===== src/rtl/mac_result_buffer.sv =====
// Result FIFO behind the MAC: tags each result with its mode, optionally saturates it, and drops on overflow.
// Optional feature macro: MAC_RESULT_SAT_EN (saturate to signed OUT_W instead of wrapping).
module mac_result_buffer #(
  parameter int unsigned IN_W  = 25,
  parameter int unsigned OUT_W = 16,
  parameter int unsigned DEPTH = 4
) (
  input  logic                           clk,
  input  logic                           reset,
  input  logic                           valid_output,
  input  logic signed [IN_W-1:0]         final_output,
  input  logic                           mode,
  input  logic                           clr_err,
  output logic                           out_valid,
  input  logic                           out_ready,
  output logic signed [OUT_W-1:0]        out_data,
  output logic                           out_mode,
  output logic                           out_sat,
  output logic [$clog2(DEPTH+1)-1:0]     count,
  output logic                           overflow_err,
  output logic [7:0]                     drop_cnt
);

  localparam int unsigned PTR_W = $clog2(DEPTH);
  localparam int unsigned CNT_W = $clog2(DEPTH+1);
  localparam int unsigned ENT_W = OUT_W + 2;

  logic [ENT_W-1:0] r_mem [DEPTH];
  logic [PTR_W-1:0] r_rd_ptr;
  logic [PTR_W-1:0] r_wr_ptr;
  logic [CNT_W-1:0] r_count;
  logic             r_out_valid;
  logic             r_overflow_err;
  logic [7:0]       r_drop_cnt;

  logic             w_push;
  logic             w_pop;
  logic             w_full;
  logic             w_wr;
  logic             w_drop;
  logic [CNT_W-1:0] w_count_nxt;
  logic [OUT_W-1:0] w_data;
  logic             w_sat;
  logic [ENT_W-1:0] w_head;

  // Entry payload is formed at write time so the head never changes while stalled.
`ifdef MAC_RESULT_SAT_EN
  localparam logic signed [IN_W-1:0] L_MAX = IN_W'((64'sd1 <<< (OUT_W-1)) - 64'sd1);
  localparam logic signed [IN_W-1:0] L_MIN = ~L_MAX;

  always_comb begin
    w_data = final_output[OUT_W-1:0];
    w_sat  = 1'b0;
    if (final_output > L_MAX) begin
      w_data = L_MAX[OUT_W-1:0];
      w_sat  = 1'b1;
    end else if (final_output < L_MIN) begin
      w_data = L_MIN[OUT_W-1:0];
      w_sat  = 1'b1;
    end
  end
`else
  logic w_unused_bits;
  assign w_unused_bits = ^final_output;
  assign w_data        = final_output[OUT_W-1:0];
  assign w_sat         = 1'b0;
`endif

  assign w_push = valid_output;
  assign w_pop  = r_out_valid & out_ready;
  assign w_full = (r_count == CNT_W'(DEPTH));
  // A pop in the same cycle frees a slot, so a full FIFO still accepts the push.
  assign w_wr   = w_push & (~w_full | w_pop);
  assign w_drop = w_push & w_full & ~w_pop;

  always_comb begin
    w_count_nxt = r_count;
    if (w_wr && !w_pop) begin
      w_count_nxt = r_count + CNT_W'(1);
    end else if (!w_wr && w_pop) begin
      w_count_nxt = r_count - CNT_W'(1);
    end
  end

  // Control state: pointers, occupancy and error reporting.
  always_ff @(posedge clk) begin
    if (reset) begin
      r_rd_ptr       <= '0;
      r_wr_ptr       <= '0;
      r_count        <= '0;
      r_out_valid    <= 1'b0;
      r_overflow_err <= 1'b0;
      r_drop_cnt     <= '0;
    end else begin
      if (w_wr) r_wr_ptr <= r_wr_ptr + PTR_W'(1);
      if (w_pop) r_rd_ptr <= r_rd_ptr + PTR_W'(1);
      r_count     <= w_count_nxt;
      r_out_valid <= (w_count_nxt != '0);
      if (clr_err) begin
        r_overflow_err <= 1'b0;
        r_drop_cnt     <= '0;
      end else if (w_drop) begin
        r_overflow_err <= 1'b1;
        if (r_drop_cnt != 8'hFF) r_drop_cnt <= r_drop_cnt + 8'd1;
      end
    end
  end

  // Storage is intentionally not cleared by reset.
  always_ff @(posedge clk) begin
    if (!reset && w_wr) r_mem[r_wr_ptr] <= {mode, w_sat, w_data};
  end

  assign w_head       = r_mem[r_rd_ptr];
  assign out_data     = w_head[OUT_W-1:0];
  assign out_sat      = w_head[OUT_W];
  assign out_mode     = w_head[ENT_W-1];
  assign out_valid    = r_out_valid;
  assign count        = r_count;
  assign overflow_err = r_overflow_err;
  assign drop_cnt     = r_drop_cnt;

endmodule

===== config.mk =====
export PLATFORM = asap7
export DESIGN_NAME = mac_result_buffer
export DESIGN_NICKNAME = d
export VERILOG_FILES = /design/src/rtl/mac_result_buffer.sv
export SDC_FILE = /design/constraint.sdc
export NUM_CORES = 1
export LEC_CHECK = 0
export BUFFER_PORTS_ARGS = -buffer_cell BUFx2_ASAP7_75t_R
export CAP_MARGIN = 20
export CORE_MARGIN = 0.5
export CORE_UTILIZATION = 35
export CORNER = WC
export DETAILED_ROUTE_END_ITERATION = 6
export HOLD_SLACK_MARGIN = 15.0
export SLEW_MARGIN = 20
export SYNTH_ARGS = -nofsm -noshare
export SYNTH_HDL_FRONTEND = slang
export SYNTH_SLANG_ARGS = --single-unit

===== constraint.sdc =====
# times in ps, capacitances in fF
create_clock -name clk -period 530 [get_ports clk]
set_input_delay 26.5 -clock clk [delete_from_list [all_inputs] [get_ports clk]]
set_output_delay 26.5 -clock clk [all_outputs]
set_load 5 [all_outputs]

Word-level counts from Yosys, hierarchy flattened
Memories as Yosys holds them, arrays and structs flattened. A register that Yosys moved wholly into a read port is not among the register bits.
Index checks and enable logic that the tools add are counted.
Storage, ports and cells
  register bits: 17
  RAM bits: 68
  input bits: 31
  output and inout bits: 31
  logic and storage cells: 36
  memories: 1
Memory list
  r_mem: depth 4, width 17, read ports 1, clocked after Yosys merged registers in 1, wr ports 1, RTL line 28  | logic [ENT_W-1:0] r_mem [DEPTH];
Cells by class
  $add $sub $neg: 5
  equality and inequality tests: 2
  mux-type cells: 6
  bitwise gates (word level): 7
  reductions and logical operators: 9
Operators with widths (count)
  8-bit by 1-bit adder with 8-bit output (second input constant): 1
  8-bit != test (second input constant): 1
  3-bit 2-to-1 mux: 2
  2-bit by 1-bit adder with 2-bit output (second input constant): 2
  1-bit bitwise AND: 4
  2-bit 2-to-1 mux: 2
  3-bit by 1-bit adder with 3-bit output (second input constant): 1
  3-bit == test (second input constant): 1
  1-bit logical AND: 3
  1-bit zero test: 3
  3-bit nonzero test: 1
  3-bit by 1-bit subtractor with 3-bit output (second input constant): 1
  1-bit 2-to-1 mux: 2
  1-bit inverter: 2
  2-bit AND reduction: 1
  2-bit OR reduction: 1
  1-bit OR: 1

Depth between registers and ports, before layout
Gate-level depths: netlist of run 1.
  depth in word-level cells: 9
  gate-level depth with buffers: 7
  mapped depth without buffers: 5

Worst setup path after synthesis of run 1
No wires, ideal clock.
  kind: register -> register
  start point: reg r_out_valid (netlist: out_valid)
  end point: mem r_mem[1][0] (netlist bit)
  library setup time: 28.2 ps
  arrival: 405.5 ps
  data required time: 501.8 ps
  setup slack: 96.3 ps
  stages on the path, launching flop included: 8
  path buffers: 2
  clock period less this slack: 433.7 ps
  path through: DFFHQNx1 > INVx4 > AOI211x1 > OR5x1 > BUFx6f > BUFx12f > NAND2x1 > OA21x2
On the way
  cells in the longest elaborated chain, start to end: 6
Ends and longest elaborated chain
  from (decl): RTL line 32  | logic r_out_valid;
  from (signal assigned): RTL line 98  | r_out_valid <= (w_count_nxt != '0);
  1-bit bitwise AND: RTL line 70  | assign w_pop = r_out_valid & out_ready;
  1-bit OR: RTL line 73  | assign w_wr = w_push & (~w_full | w_pop);
  1-bit bitwise AND: RTL line 73
  1-bit logical AND: RTL line 111  | if (!reset && w_wr) r_mem[r_wr_ptr] <= {mode, w_sat, w_data};
  1-bit 2-to-1 mux: RTL line 111
  1-bit 2-to-1 mux (not written as such): RTL line 111
  to (decl): RTL line 28
No other way between the ends.

==> out/qor.csv, run 1 <==
stage;metric;value;unit
sta;slew_viol_final;0;
placement;place_area;63.1;µm²
synthesis;syn_inst;462;
power_and_ir_drop;peakVddDrop;1.77;mV
sta;fin_ws;34.9;ps
routing;route.detailed.drc;0;
finish;final_common_cell;BUFx2;
sta;skew;6.71;ps
cts;cts_tree;done;
sta;period_share;93.4;%
flow_run;maxCapViolCount;0;
finish;fin_cells;653;
floorplanning;die-area;195;µm²
finish;num-nets-final;585;
placement;place_congestion;0.499;
routing;antenna_left;0;
sta;slew_headroom;46.2;%
cts;clock_path_buffers;2;
synthesis;synth_area_per_cell;0.127;µm²
finish;final_cell_mix;BUFx2 (107), DFFHQNx1 (86), AO21x1 (70);
sta;finalCriticalPeriod;495;ps
power_and_ir_drop;p_per_area;8070;mW/mm²
grt;gr-max-usage-layer;M2;
status;status;complete, no violations;
setup_path;critPathBufInv;2;
cts;cts_sinks;87;
cts;cts-root-buf;BUFx4;
synthesis;synthArstFlopShare;0;%
sta;setup_tns;0;ps
finish;fin_area;68.2;µm²
grt;grt_pass1_wl;1.65;mm
placement;portBuffers;51;
routing;dr.pass1.iters;2;
grt;gr-usage-m2;14.7;%
grt;grt_max_degree;36;
floorplanning;row_count;47;
setup_path;worst-path-stages;4;
power_and_ir_drop;p_sw_share;30.3;%
synthesis;syn_area;58.8;µm²
finish;areaGrowthSynthToFinish;16.1;%
setup_path;r2r_slack;61;ps
floorplanning;start_util;35.9;%
sta;rsz0062_at_grt;no;
cts;cts_made_buffers;9;
routing;num_vias;3949;
setup_path;path_delay_family;flip-flops;
hold_path;hold_path.class;in2reg;
floorplanning;die_h;14.0;µm
cts;cts_resized;0;
placement;pre_cts_slack;66.8;ps
setup_path;arrival;469;ps
grt;m3_usage;12.6;%
setup_path;cpPeakStageDelay;160;ps
routing;routed_wl;990;µm
routing;wl_per_cell;1.52;µm
synthesis;yosys_warnings;1;
grt;grt_overflow;0;
grt;grt_use_total;6.52;%
routing;m4_length;61;µm
power_and_ir_drop;comb_power_share;33.8;%
routing;drtIter0Drc;81;
power_and_ir_drop;power.internal;383;µW
placement;dp_cells;588;
cts;h-tree-depth;3;
grt;grt_use_m4;2.17;%
setup_path;cp_slowest_cell;DFFHQNx3;
routing;via_per_inst;6.05;
placement;hpwlAfterDp;645;µm
setup_path;rr_worst_depth;6;
synthesis;ys_ff_latch;87;
synthesis;synth_ff_type;DFFHQNx1;
finish;n_fill_cell;871;
finish;fin_util;41.7;%
setup_path;critPathLaunchType;register;
finish;regArea;25.4;µm²
routing;wl_m3;482;µm
power_and_ir_drop;power_frac_clock;15.3;%
power_and_ir_drop;netSwitchingPower;167;µW
sta;worst_pin_slew;172;ps
setup_path;reg2reg_from;out_valid;
cts;path_clk_slew;36;ps
finish;multi_input_area;27.9;µm²
setup_path;path_cells;BUFx6f > OA211x2 > AO21x1 > BUFx2;
hold_path;holdCritStartpoint;final_output[13];
sta;setup_viol;0;
cts;clock_latency;94;ps
sta;hold_viol_final;0;
floorplanning;die_w;14.0;µm
setup_path;setup.worst_path.class;reg2out;
setup_path;cp-end-kind;output port;
hold_path;hold_depth;4;
floorplanning;ios;62;
setup_path;required;503;ps
finish;layout-drive-gt1-share;36.7;%
synthesis;ys_types;30;
synthesis;ys_seq_area_share;43.2;%
routing;wl_m2;419;µm
sta;max_freq;2.02;GHz
grt;grt_pass1_vias;3913;
finish;diodes;0;
power_and_ir_drop;p_leak;0.796;µW
synthesis;syn_nets;493;
setup_path;cp_max_fo;24;
floorplanning;coreArea;164;µm²
power_and_ir_drop;p_seq_share;50.9;%
-- path summary, 6_finish.rpt --
kind,end
max,out_data[10]
min,r_mem[0][13]
max reg2reg,r_mem[2][3]
min reg2reg,drop_cnt[7]
-- timing repair --
item                                    CTS  global route
hold buffers                             41             7
hold endpoints to repair                 83             8
endpoints found under the setup margin    0             3
setup buffers                             0             1
-- flip-flops by register name (all words and copies together) (netlist names), named ones only --
| signal | flops |
|---|---|
| overflow_err | 1 |
| r_rd_ptr | 2 |
| drop_cnt | 8 |
| r_mem | 68 |
| r_wr_ptr | 2 |
| count | 3 |
| out_valid | 1 |
-- through the flow --
| step | hold slack [ps] | total power [µW] |
|---|---|---|
| 2_1_floorplan | 39.2 | 442 |
| 5_1_grt | 15.6 | 571 |
| 3_3_place_gp | 72.2 | 466 |
| 4_1_cts | 16.6 | 553 |
| 3_5_place_dp | 72.6 | 469 |
| 6_report | 20.7 | 551 |
-- power by group through the flow --
stage	sequential (µW)	combinational, µW	clock (µW)
finish	280	186	84.0
global route	284	197	90.1
CTS	281	186	85.8
detailed placement	287	181	0
global placement	286	180	0
floorplan	284	158	0
-- final cells by class --
type,instances,share of cell area [%]
multi-input cells,293,40.9
flip-flops and latches,87,37.2
repair buffers,109,12.1
well taps,94,4.02
inverters,53,3.55
clock buffers,15,2.12
clock inverters,1,0.107
tie cells,1,0.0641
-- cells by family after synthesis --
logic type / Yosys count / synth area share (%)
buf+inv: 81 / 9.35
flops: 87 / 43.2
other cells: 1 / 0.0744
compound gates: 133 / 22.2
simple gates: 153 / 23.3
xor+xnor: 7 / 1.91
-- cells in the mapped netlist (3+ instances only) --
cell type	count	area [µm²]
BUFx12f	4	1.05
AND2x2	7	0.612
AND3x1	7	0.612
BUFx2	15	1.09
OAI21x1	4	0.467
NAND2x1	59	5.16
OR3x1	9	0.787
OR4x1	6	0.612
OR5x1	3	0.350
XNOR2x2	6	0.962
BUFx3	6	0.525
NOR2x1	54	4.72
AO21x1	70	6.12
INVx1	49	2.14
OA21x2	36	3.67
OA211x2	19	2.22
OR2x2	5	0.437
DFFHQNx1	87	25.4
-- worst min-delay path, cell delays in order --
cell and delay (ps):
BUFx2 23, BUFx2 26, BUFx2 31, AO21x1 32
-- layer usage --
metal  vias to the layer above  part of all wire [%]
M1                        1685                     -
M2                        2092                    42
M5                           0                   2.7
M3                         127                    49
M6                           0                     0
M7                           -                     0
M4                          45                   6.2
(Power assumes the default switching activity.)
==> run 2, diff against run 1 <==
--- a/config.mk
+++ b/config.mk
@@ -5,6 +5,7 @@
 export SDC_FILE = /design/constraint.sdc
 export NUM_CORES = 1
 export LEC_CHECK = 0
+export ABC_AREA = 1
 export BUFFER_PORTS_ARGS = -buffer_cell BUFx2_ASAP7_75t_R
 export CAP_MARGIN = 20
 export CORE_MARGIN = 0.5
==> run 2 against run 1 <==
Net effect:
- register-to-register slack worse by 3 ps
- largest cell class unchanged
- first-iteration DRC count shrank 27%
- synthesized cell count is 2.4% lower
- total power up 20%
- utilization decreased by 0.76 points
- critical path type unchanged
- maximum frequency grew 1.9%
- count of clock-buffer cells in the layout decreased by 3
==> out/qor.csv, run 2 <==
stage;metric;value;unit;change
cts;cts_resized;0;;unchanged
routing;dr.pass1.iters;2;;unchanged
setup_path;cp-end-kind;output port;;unchanged
synthesis;syn_area;60.2;µm²;was 58.8 µm²
setup_path;required;503;ps;about the same
sta;rsz0062_at_grt;no;;unchanged
grt;grt_overflow;0;;unchanged
cts;path_clk_slew;42;ps;was 36 ps
finish;regMostFlops;r_mem;;unchanged
power_and_ir_drop;p_leak;0.791;µW;was 0.796 µW
grt;grt_use_total;6.81;%;was 6.52%
finish;final_cell_mix;BUFx2 (105), NAND2x1 (103), DFFHQNx1 (86);;was BUFx2 (107), DFFHQNx1 (86), AO21x1 (70)
setup_path;critPathLaunchType;register;;unchanged
sta;skew;7.04;ps;was 6.71 ps
synthesis;yosys-top-cells-count;NAND2x1 (103), DFFHQNx1 (87), OA21x2 (72);;was DFFHQNx1 (87), AO21x1 (70), NAND2x1 (59)
synthesis;synth_top_area_share;42.1;%;was 43.2%
setup_path;arrival;459;ps;was 469 ps
setup_path;regToRegEndpoint;r_mem[0][10];;was r_mem[2][3]
setup_path;setup.worst_path.class;reg2out;;unchanged
setup_path;cp_max_fo;34;;was 24
routing;route.detailed.drc;0;;unchanged
finish;fin_cells;646;;was 653
grt;grt_pass1_wl;1.72;mm;was 1.65 mm
power_and_ir_drop;peakVddDrop;2.20;mV;was 1.77 mV
status;status;complete, no violations;;unchanged
flow_run;maxCapViolCount;0;;unchanged
cts;cts_sinks;87;;unchanged
placement;hpwlAfterDp;648;µm;was 645 µm
synthesis;yosys_warnings;1;;unchanged
finish;n_fill_cell;864;;was 871
setup_path;reg2reg_from;count[0];;was out_valid
sta;worst_pin_slew;206;ps;was 172 ps
finish;fin_util;40.9;%;was 41.7%
cts;cts_tree;done;;unchanged
hold_path;hold_path_end;r_mem[3][12];;was r_mem[0][13]
hold_path;hold_depth;4;;unchanged
hold_path;hold_path.class;in2reg;;unchanged
synthesis;synth_top_area_cell;DFFHQNx1;;unchanged
synthesis;synth_most_common_cell;NAND2x1;;was DFFHQNx1
finish;final_common_cell;BUFx2;;unchanged
synthesis;synth_ff_type;DFFHQNx1;;unchanged
sta;max_freq;2.06;GHz;was 2.02 GHz
cts;cts_made_buffers;9;;unchanged
grt;grt_pass1_vias;3896;;was 3,913
synthesis;ys_ff_latch;87;;unchanged
cts;clock_latency;96;ps;was 94 ps
hold_path;holdCritStartpoint;final_output[12];;was final_output[13]
setup_path;r2r_slack;58;ps;was 61 ps
routing;antenna_left;0;;unchanged
placement;portBuffers;51;;unchanged
sta;hold_viol_final;0;;unchanged
floorplanning;start_util;35.5;%;was 35.9%
synthesis;ys_types;24;;was 30
floorplanning;coreArea;169;µm²;was 164 µm²
floorplanning;die-area;199;µm²;was 195 µm²
finish;layout-drive-gt1-share;38.7;%;was 36.7%
cts;h-tree-depth;3;;unchanged
sta;slew_headroom;35.5;%;was 46.2%
sta;period_share;91.7;%;was 93.4%
placement;place_congestion;0.503;;was 0.499
cts;cts-root-buf;BUFx4;;unchanged
synthesis;synth_area_per_cell;0.133;µm²;was 0.127 µm²
floorplanning;die_w;14.1;µm;was 14.0 µm
placement;dp_cells;578;;was 588
sta;setup_tns;0;ps;unchanged
sta;setup_viol;0;;unchanged
finish;num-nets-final;576;;was 585
synthesis;ys_seq_area_share;42.1;%;was 43.2%
floorplanning;ios;62;;unchanged
routing;num_vias;3995;;was 3,949
floorplanning;row_count;48;;was 47
finish;largest_register_ffs;68;;unchanged
sta;slew_viol_final;0;;unchanged
grt;grt_max_degree;35;;was 36
cts;clock_path_buffers;2;;unchanged
synthesis;syn_inst;451;;was 462
routing;routed_wl;1.03;mm;was 990 µm
setup_path;rr_worst_depth;7;;was 6
routing;via_per_inst;6.18;;was 6.05
synthesis;synthArstFlopShare;0;%;unchanged
synthesis;syn_nets;482;;was 493
routing;wl_per_cell;1.59;µm;was 1.52 µm
finish;diodes;0;;unchanged
power_and_ir_drop;p_per_area;9500;mW/mm²;was 8070 mW/mm²
sta;finalCriticalPeriod;486;ps;was 495 ps
synthesis;synth_area_leaders;DFFHQNx1 (42%), NAND2x1 (15%), OA21x2 (12%), AO21x1 (10%), BUFx12f (3.5%);;was DFFHQNx1 (43%), AO21x1 (10%), NAND2x1 (8.8%), NOR2x1 (8.0%), OA21x2 (6.3%)
floorplanning;die_h;14.1;µm;was 14.0 µm
finish;areaGrowthSynthToFinish;15.1;%;was 16.1%
routing;drtIter0Drc;59;;was 81
run 2: cell types whose count changed in the layout (fill, tap and decap cells not counted), moves of 6 or more:
cell,previous run,this run
AOI21x1,2,13
AND2x2,7,0
OR4x1,6,0
OA21x2,36,72
NAND2x1,59,103
NOR2x1,54,14
OA211x2,19,0
XNOR2x2,6,0
INVx1,49,26
run 2: final cells by class:
class                   count  area (µm²)  area share, %
clock buffers              12        1.44           2.08
clock inverters             4       0.423          0.610
inverters                  30        1.39           2.00
multi-input cells         306        29.6           42.7
flip-flops and latches     87        25.4           36.6
well taps                  96        2.80           4.04
tie cells                   1      0.0437         0.0631
repair buffers            110        8.21           11.9
run 2: how the worst max path moves through the flow:
stage	start	endpoint	slack, ps	cells past startpoint
2_1_floorplan	count[0]	r_mem[3][10]	115	8
3_5_place_dp	count[0]	r_mem[0][10]	65	7
3_3_place_gp	count[0]	r_mem[2][12]	66	7
6_report	register	out_data[4]	44	5
4_1_cts	register	out_data[6]	37	5
5_1_grt	register	out_data[6]	20	5
run 2: routing by layer:
| layer | vias up | GRT usage [%] | wire length, µm |
|---|---|---|---|
| M1 | 1666 | - | - |
| M7 | - | 0 | 0 |
| M2 | 2136 | 15.2 | 429 |
| M6 | 0 | 0 | 0 |
| M3 | 164 | 13.5 | 495 |
| M4 | 29 | 3.04 | 83 |
| M5 | 0 | 1.56 | 18 |
run 2: repair_timing:
action / 4_1_cts / 5_1_grt
hold buffers: 42 / 10
endpoints found under the hold margin: 82 / 26
setup buffers: 0 / 0
run 2: power by group:
group          leakage, µW  internal [µW]  switching (µW)  total (µW)
Sequential           0.274            260            39.9         300
Combinational        0.484            137             123         261
Clock               0.0326           43.1            54.3        97.5
Total                0.791            440             217         658
run 2: metrics by stage:
stage | cell area (µm²) | hold slack [ps] | setup slack, ps | total power, µW
2_1_floorplan | 60.2 | 43.6 | 115 | 527
5_1_grt | 69.3 | 15.0 | 19.6 | 683
3_5_place_dp | 63.6 | 69.7 | 65.1 | 564
4_1_cts | 68.5 | 16.1 | 37.5 | 662
3_3_place_gp | 63.6 | 68.5 | 66.1 | 561
6_report | 69.3 | 21.4 | 44.2 | 658
run 2: cells by family after synthesis:
kind of cell / after synthesis / synth area share [%]
DFF: 87 / 42.1
AOI/OAI and AO/OA: 164 / 26.8
xor gates and xnor gates: 6 / 1.60
buffers and inverters: 57 / 8.65
other: 1 / 0.0727
and+or+nand+nor: 136 / 20.8
run 2: worst max-delay path: stages (launching register included):
cell and delay [ps]:
DFFHQNx2 101, BUFx2 101, AO21x1 55, AO21x1 36, NAND2x1 23, BUFx2 45
==> run 3, diff against run 2 <==
--- a/config.mk
+++ b/config.mk
@@ -5,7 +5,6 @@
 export SDC_FILE = /design/constraint.sdc
 export NUM_CORES = 1
 export LEC_CHECK = 0
-export ABC_AREA = 1
 export BUFFER_PORTS_ARGS = -buffer_cell BUFx2_ASAP7_75t_R
 export CAP_MARGIN = 20
 export CORE_MARGIN = 0.5
==> constraint.sdc (replaced) <==
# times in ps, capacitances in fF
create_clock -name clk -period 389 [get_ports clk]
set_input_delay 19.45 -clock clk [delete_from_list [all_inputs] [get_ports clk]]
set_output_delay 19.45 -clock clk [all_outputs]
set_load 5 [all_outputs]
==> run 3 against run 2 <==
Net effect:
- the run now ends with setup timing unresolved
- critical path depth fell by 1
- register-to-register slack got worse by 82 ps
- first-iteration DRC count fell by 25%
- utilization rose by 5.1 points
- die area fell by 2.2%
- cell area rose by 8.9%
- cell count rose by 7.9%
- count of clock-buffer cells in the layout rose by 4
- setup slack got worse by 92 ps
- global-route usage rose by 0.073 points
- critical path type unchanged
- critical endpoint is now out_data[3]
==> out/qor.csv, run 3 (same netlist as run 1, synthesis figures left out) <==
stage;metric;value;unit;change
setup_path;path_delay_family;flip-flops;;was buffers and inverters
sta;setup_viol;53;;was 0
sta;skew;6.90;ps;was 7.04 ps
routing;routed_wl;1.10;mm;was 1.03 mm
finish;largest_register_ffs;68;;unchanged
routing;m4_length;60;µm;was 83 µm
setup_path;cp_max_fo;28;;was 34
power_and_ir_drop;p_sw_share;29.6;%;was 33.0%
routing;num_vias;4168;;was 3,995
setup_path;setup.worst_path.class;reg2out;;unchanged
grt;grt_overflow;0;;unchanged
routing;wl_m3;549;µm;was 495 µm
cts;clock_latency;93;ps;was 96 ps
setup_path;cp_slowest_cell;DFFHQNx3;;was DFFHQNx2
status;violations;setup timing;;
finish;final_cell_mix;BUFx2 (118), DFFHQNx1 (86), AO21x1 (70);;was BUFx2 (105), NAND2x1 (103), DFFHQNx1 (86)
floorplanning;ios;62;;unchanged
sta;hold_viol_final;0;;unchanged
power_and_ir_drop;p_total;825;µW;was 658 µW
power_and_ir_drop;p_per_area;10900;mW/mm²;was 9500 mW/mm²
floorplanning;die_w;14.0;µm;was 14.1 µm
power_and_ir_drop;peakVddDrop;2.68;mV;was 2.20 mV
cts;cts_tree;done;;unchanged
sta;slew_viol_final;0;;unchanged
floorplanning;coreArea;164;µm²;was 169 µm²
sta;max_freq;2.29;GHz;
floorplanning;die_h;14.0;µm;was 14.1 µm
placement;place_congestion;0.520;;was 0.503
sta;finalCriticalPeriod;437;ps;
finish;diodes;0;;unchanged
cts;clock_path_buffers;2;;unchanged
flow_run;maxCapViolCount;0;;unchanged
grt;grt_pass1_wl;1.74;mm;was 1.72 mm
setup_path;critPathBufInv;2;;unchanged
cts;path_clk_slew;39;ps;was 42 ps
power_and_ir_drop;p_leak;0.951;µW;was 0.791 µW
sta;rsz0062_at_grt;yes;;was no
routing;route.detailed.drc;0;;unchanged
power_and_ir_drop;netSwitchingPower;244;µW;was 217 µW
sta;slew_headroom;64.8;%;was 35.5%
finish;layout-drive-gt1-share;46.6;%;was 38.7%
grt;grt_pass1_vias;4009;;was 3,896
status;status;finished, violations left;;was complete, no violations
power_and_ir_drop;power.internal;580;µW;was 440 µW
power_and_ir_drop;p_seq_share;47.4;%;was 45.6%
finish;areaGrowthSynthToFinish;28.3;%;was 15.1%
sta;period_share;112;%;
setup_path;critPathLaunchType;register;;unchanged
sta;hold_slack;22.1;ps;was 21.4 ps
placement;hpwlAfterDp;676;µm;was 648 µm
sta;worst_pin_slew;112;ps;was 206 ps
setup_path;required;370;ps;was 503 ps
routing;dr.pass1.iters;3;;was 2
finish;final_common_cell;BUFx2;;unchanged
placement;portBuffers;51;;unchanged
cts;cts_sinks;87;;unchanged
setup_path;path_cells;BUFx12f > OA211x2 > AO21x1 > BUFx3;;was BUFx2 > AO21x1 > AO21x1 > NAND2x1 > BUFx2
cts;h-tree-depth;3;;unchanged
setup_path;cp-end-kind;output port;;unchanged
setup_path;arrival;418;ps;was 459 ps
finish;n_fill_cell;822;;was 864
power_and_ir_drop;comb_power_share;34.6;%;was 39.6%
routing;drtIter0Drc;44;;was 59
routing;wl_per_cell;1.57;µm;was 1.59 µm
hold_path;hold_path.class;in2reg;;unchanged
finish;num-nets-final;629;;was 576
placement;pre_cts_slack;-11.4;ps;was 65.1 ps
grt;grt_use_total;6.88;%;was 6.81%
setup_path;cpPeakStageDelay;136;ps;was 101 ps
routing;wl_m2;460;µm;was 429 µm
floorplanning;start_util;35.9;%;was 35.5%
routing;antenna_left;0;;unchanged
setup_path;r2r_slack;-24;ps;was 58 ps
cts;cts_made_buffers;9;;unchanged
cts;cts-root-buf;BUFx4;;unchanged
finish;regMostFlops;r_mem;;unchanged
routing;via_per_inst;5.98;;was 6.18
power_and_ir_drop;power_frac_clock;18.0;%;was 14.8%
grt;grt_max_degree;41;;was 35
floorplanning;row_count;47;;was 48
floorplanning;die-area;195;µm²;was 199 µm²
sta;fin_ws;-48.0;ps;was 44.2 ps
-- run 3: per-layer routing --
metal | global-route usage, % | part of all wire (%) | up-vias
M1 | - | - | 1773
M2 | 15.3 | 42 | 2216
M3 | 14.0 | 50 | 139
M4 | 1.86 | 5.5 | 40
M5 | 2.30 | 2.2 | 0
M6 | 0 | 0 | 0
M7 | 0 | 0 | -
-- run 3: cell type report --
class	count	area, µm²	share of cell area [%]
Multi-Input combinational cell	293	29.7	39.4
Sequential cell	87	25.4	33.7
Timing Repair Buffer	153	13.0	17.2
Tap cell	94	2.74	3.63
Inverter	53	2.43	3.23
Clock buffer	16	2.14	2.84
Tie cell	1	0.0437	0.0580
-- run 3: power by group through the flow --
stage                     Sequential [µW]  Combinational, µW  Clock, µW
after CTS                             384                273        151
after global routing                  395                299        157
final                                 391                285        149
after detailed placement              392                257          0
after floorplan                       389                219          0
after global placement                392                254          0
-- run 3: through the flow --
step,std cells,cell area [µm²],utilization [%],setup TNS (ps)
final,697,75.4,46.0,-1336
after global routing,697,75.4,46.0,-2057
after CTS,692,73.2,44.7,-902
after detailed placement,608,65.2,39.8,-124
after global placement,608,65.2,39.8,-55.3
after floorplan,462,59.5,-,-1536
-- run 3: final timing paths --
check	start	end	cells past startpoint
worst max-delay path	register	out_data[3]	4
worst min-delay path	clr_err	drop_cnt[0]	5
worst max register to register	out_valid	r_mem[1][1]	6
worst min register to register	r_rd_ptr[0]	register	2
-- run 3: worst register-to-register path, delay by kind of cell (launching register included) --
family          cells  stage delay (ps)
simple gates        2              131
flops               1              101
buf+inv             2               82
compound gates      2               81
-- run 3: what timing repair did --
| item | 4_1_cts | 5_1_grt |
|---|---|---|
| endpoints found under the setup margin | 53 | 54 |
| gates resized for setup | 27 | 38 |
| gates cloned | 4 | 4 |
| hold buffers | 58 | 0 |
| setup buffers | 6 | 2 |
| pin swaps | 7 | 1 |
| hold endpoints to repair | 81 | 0 |
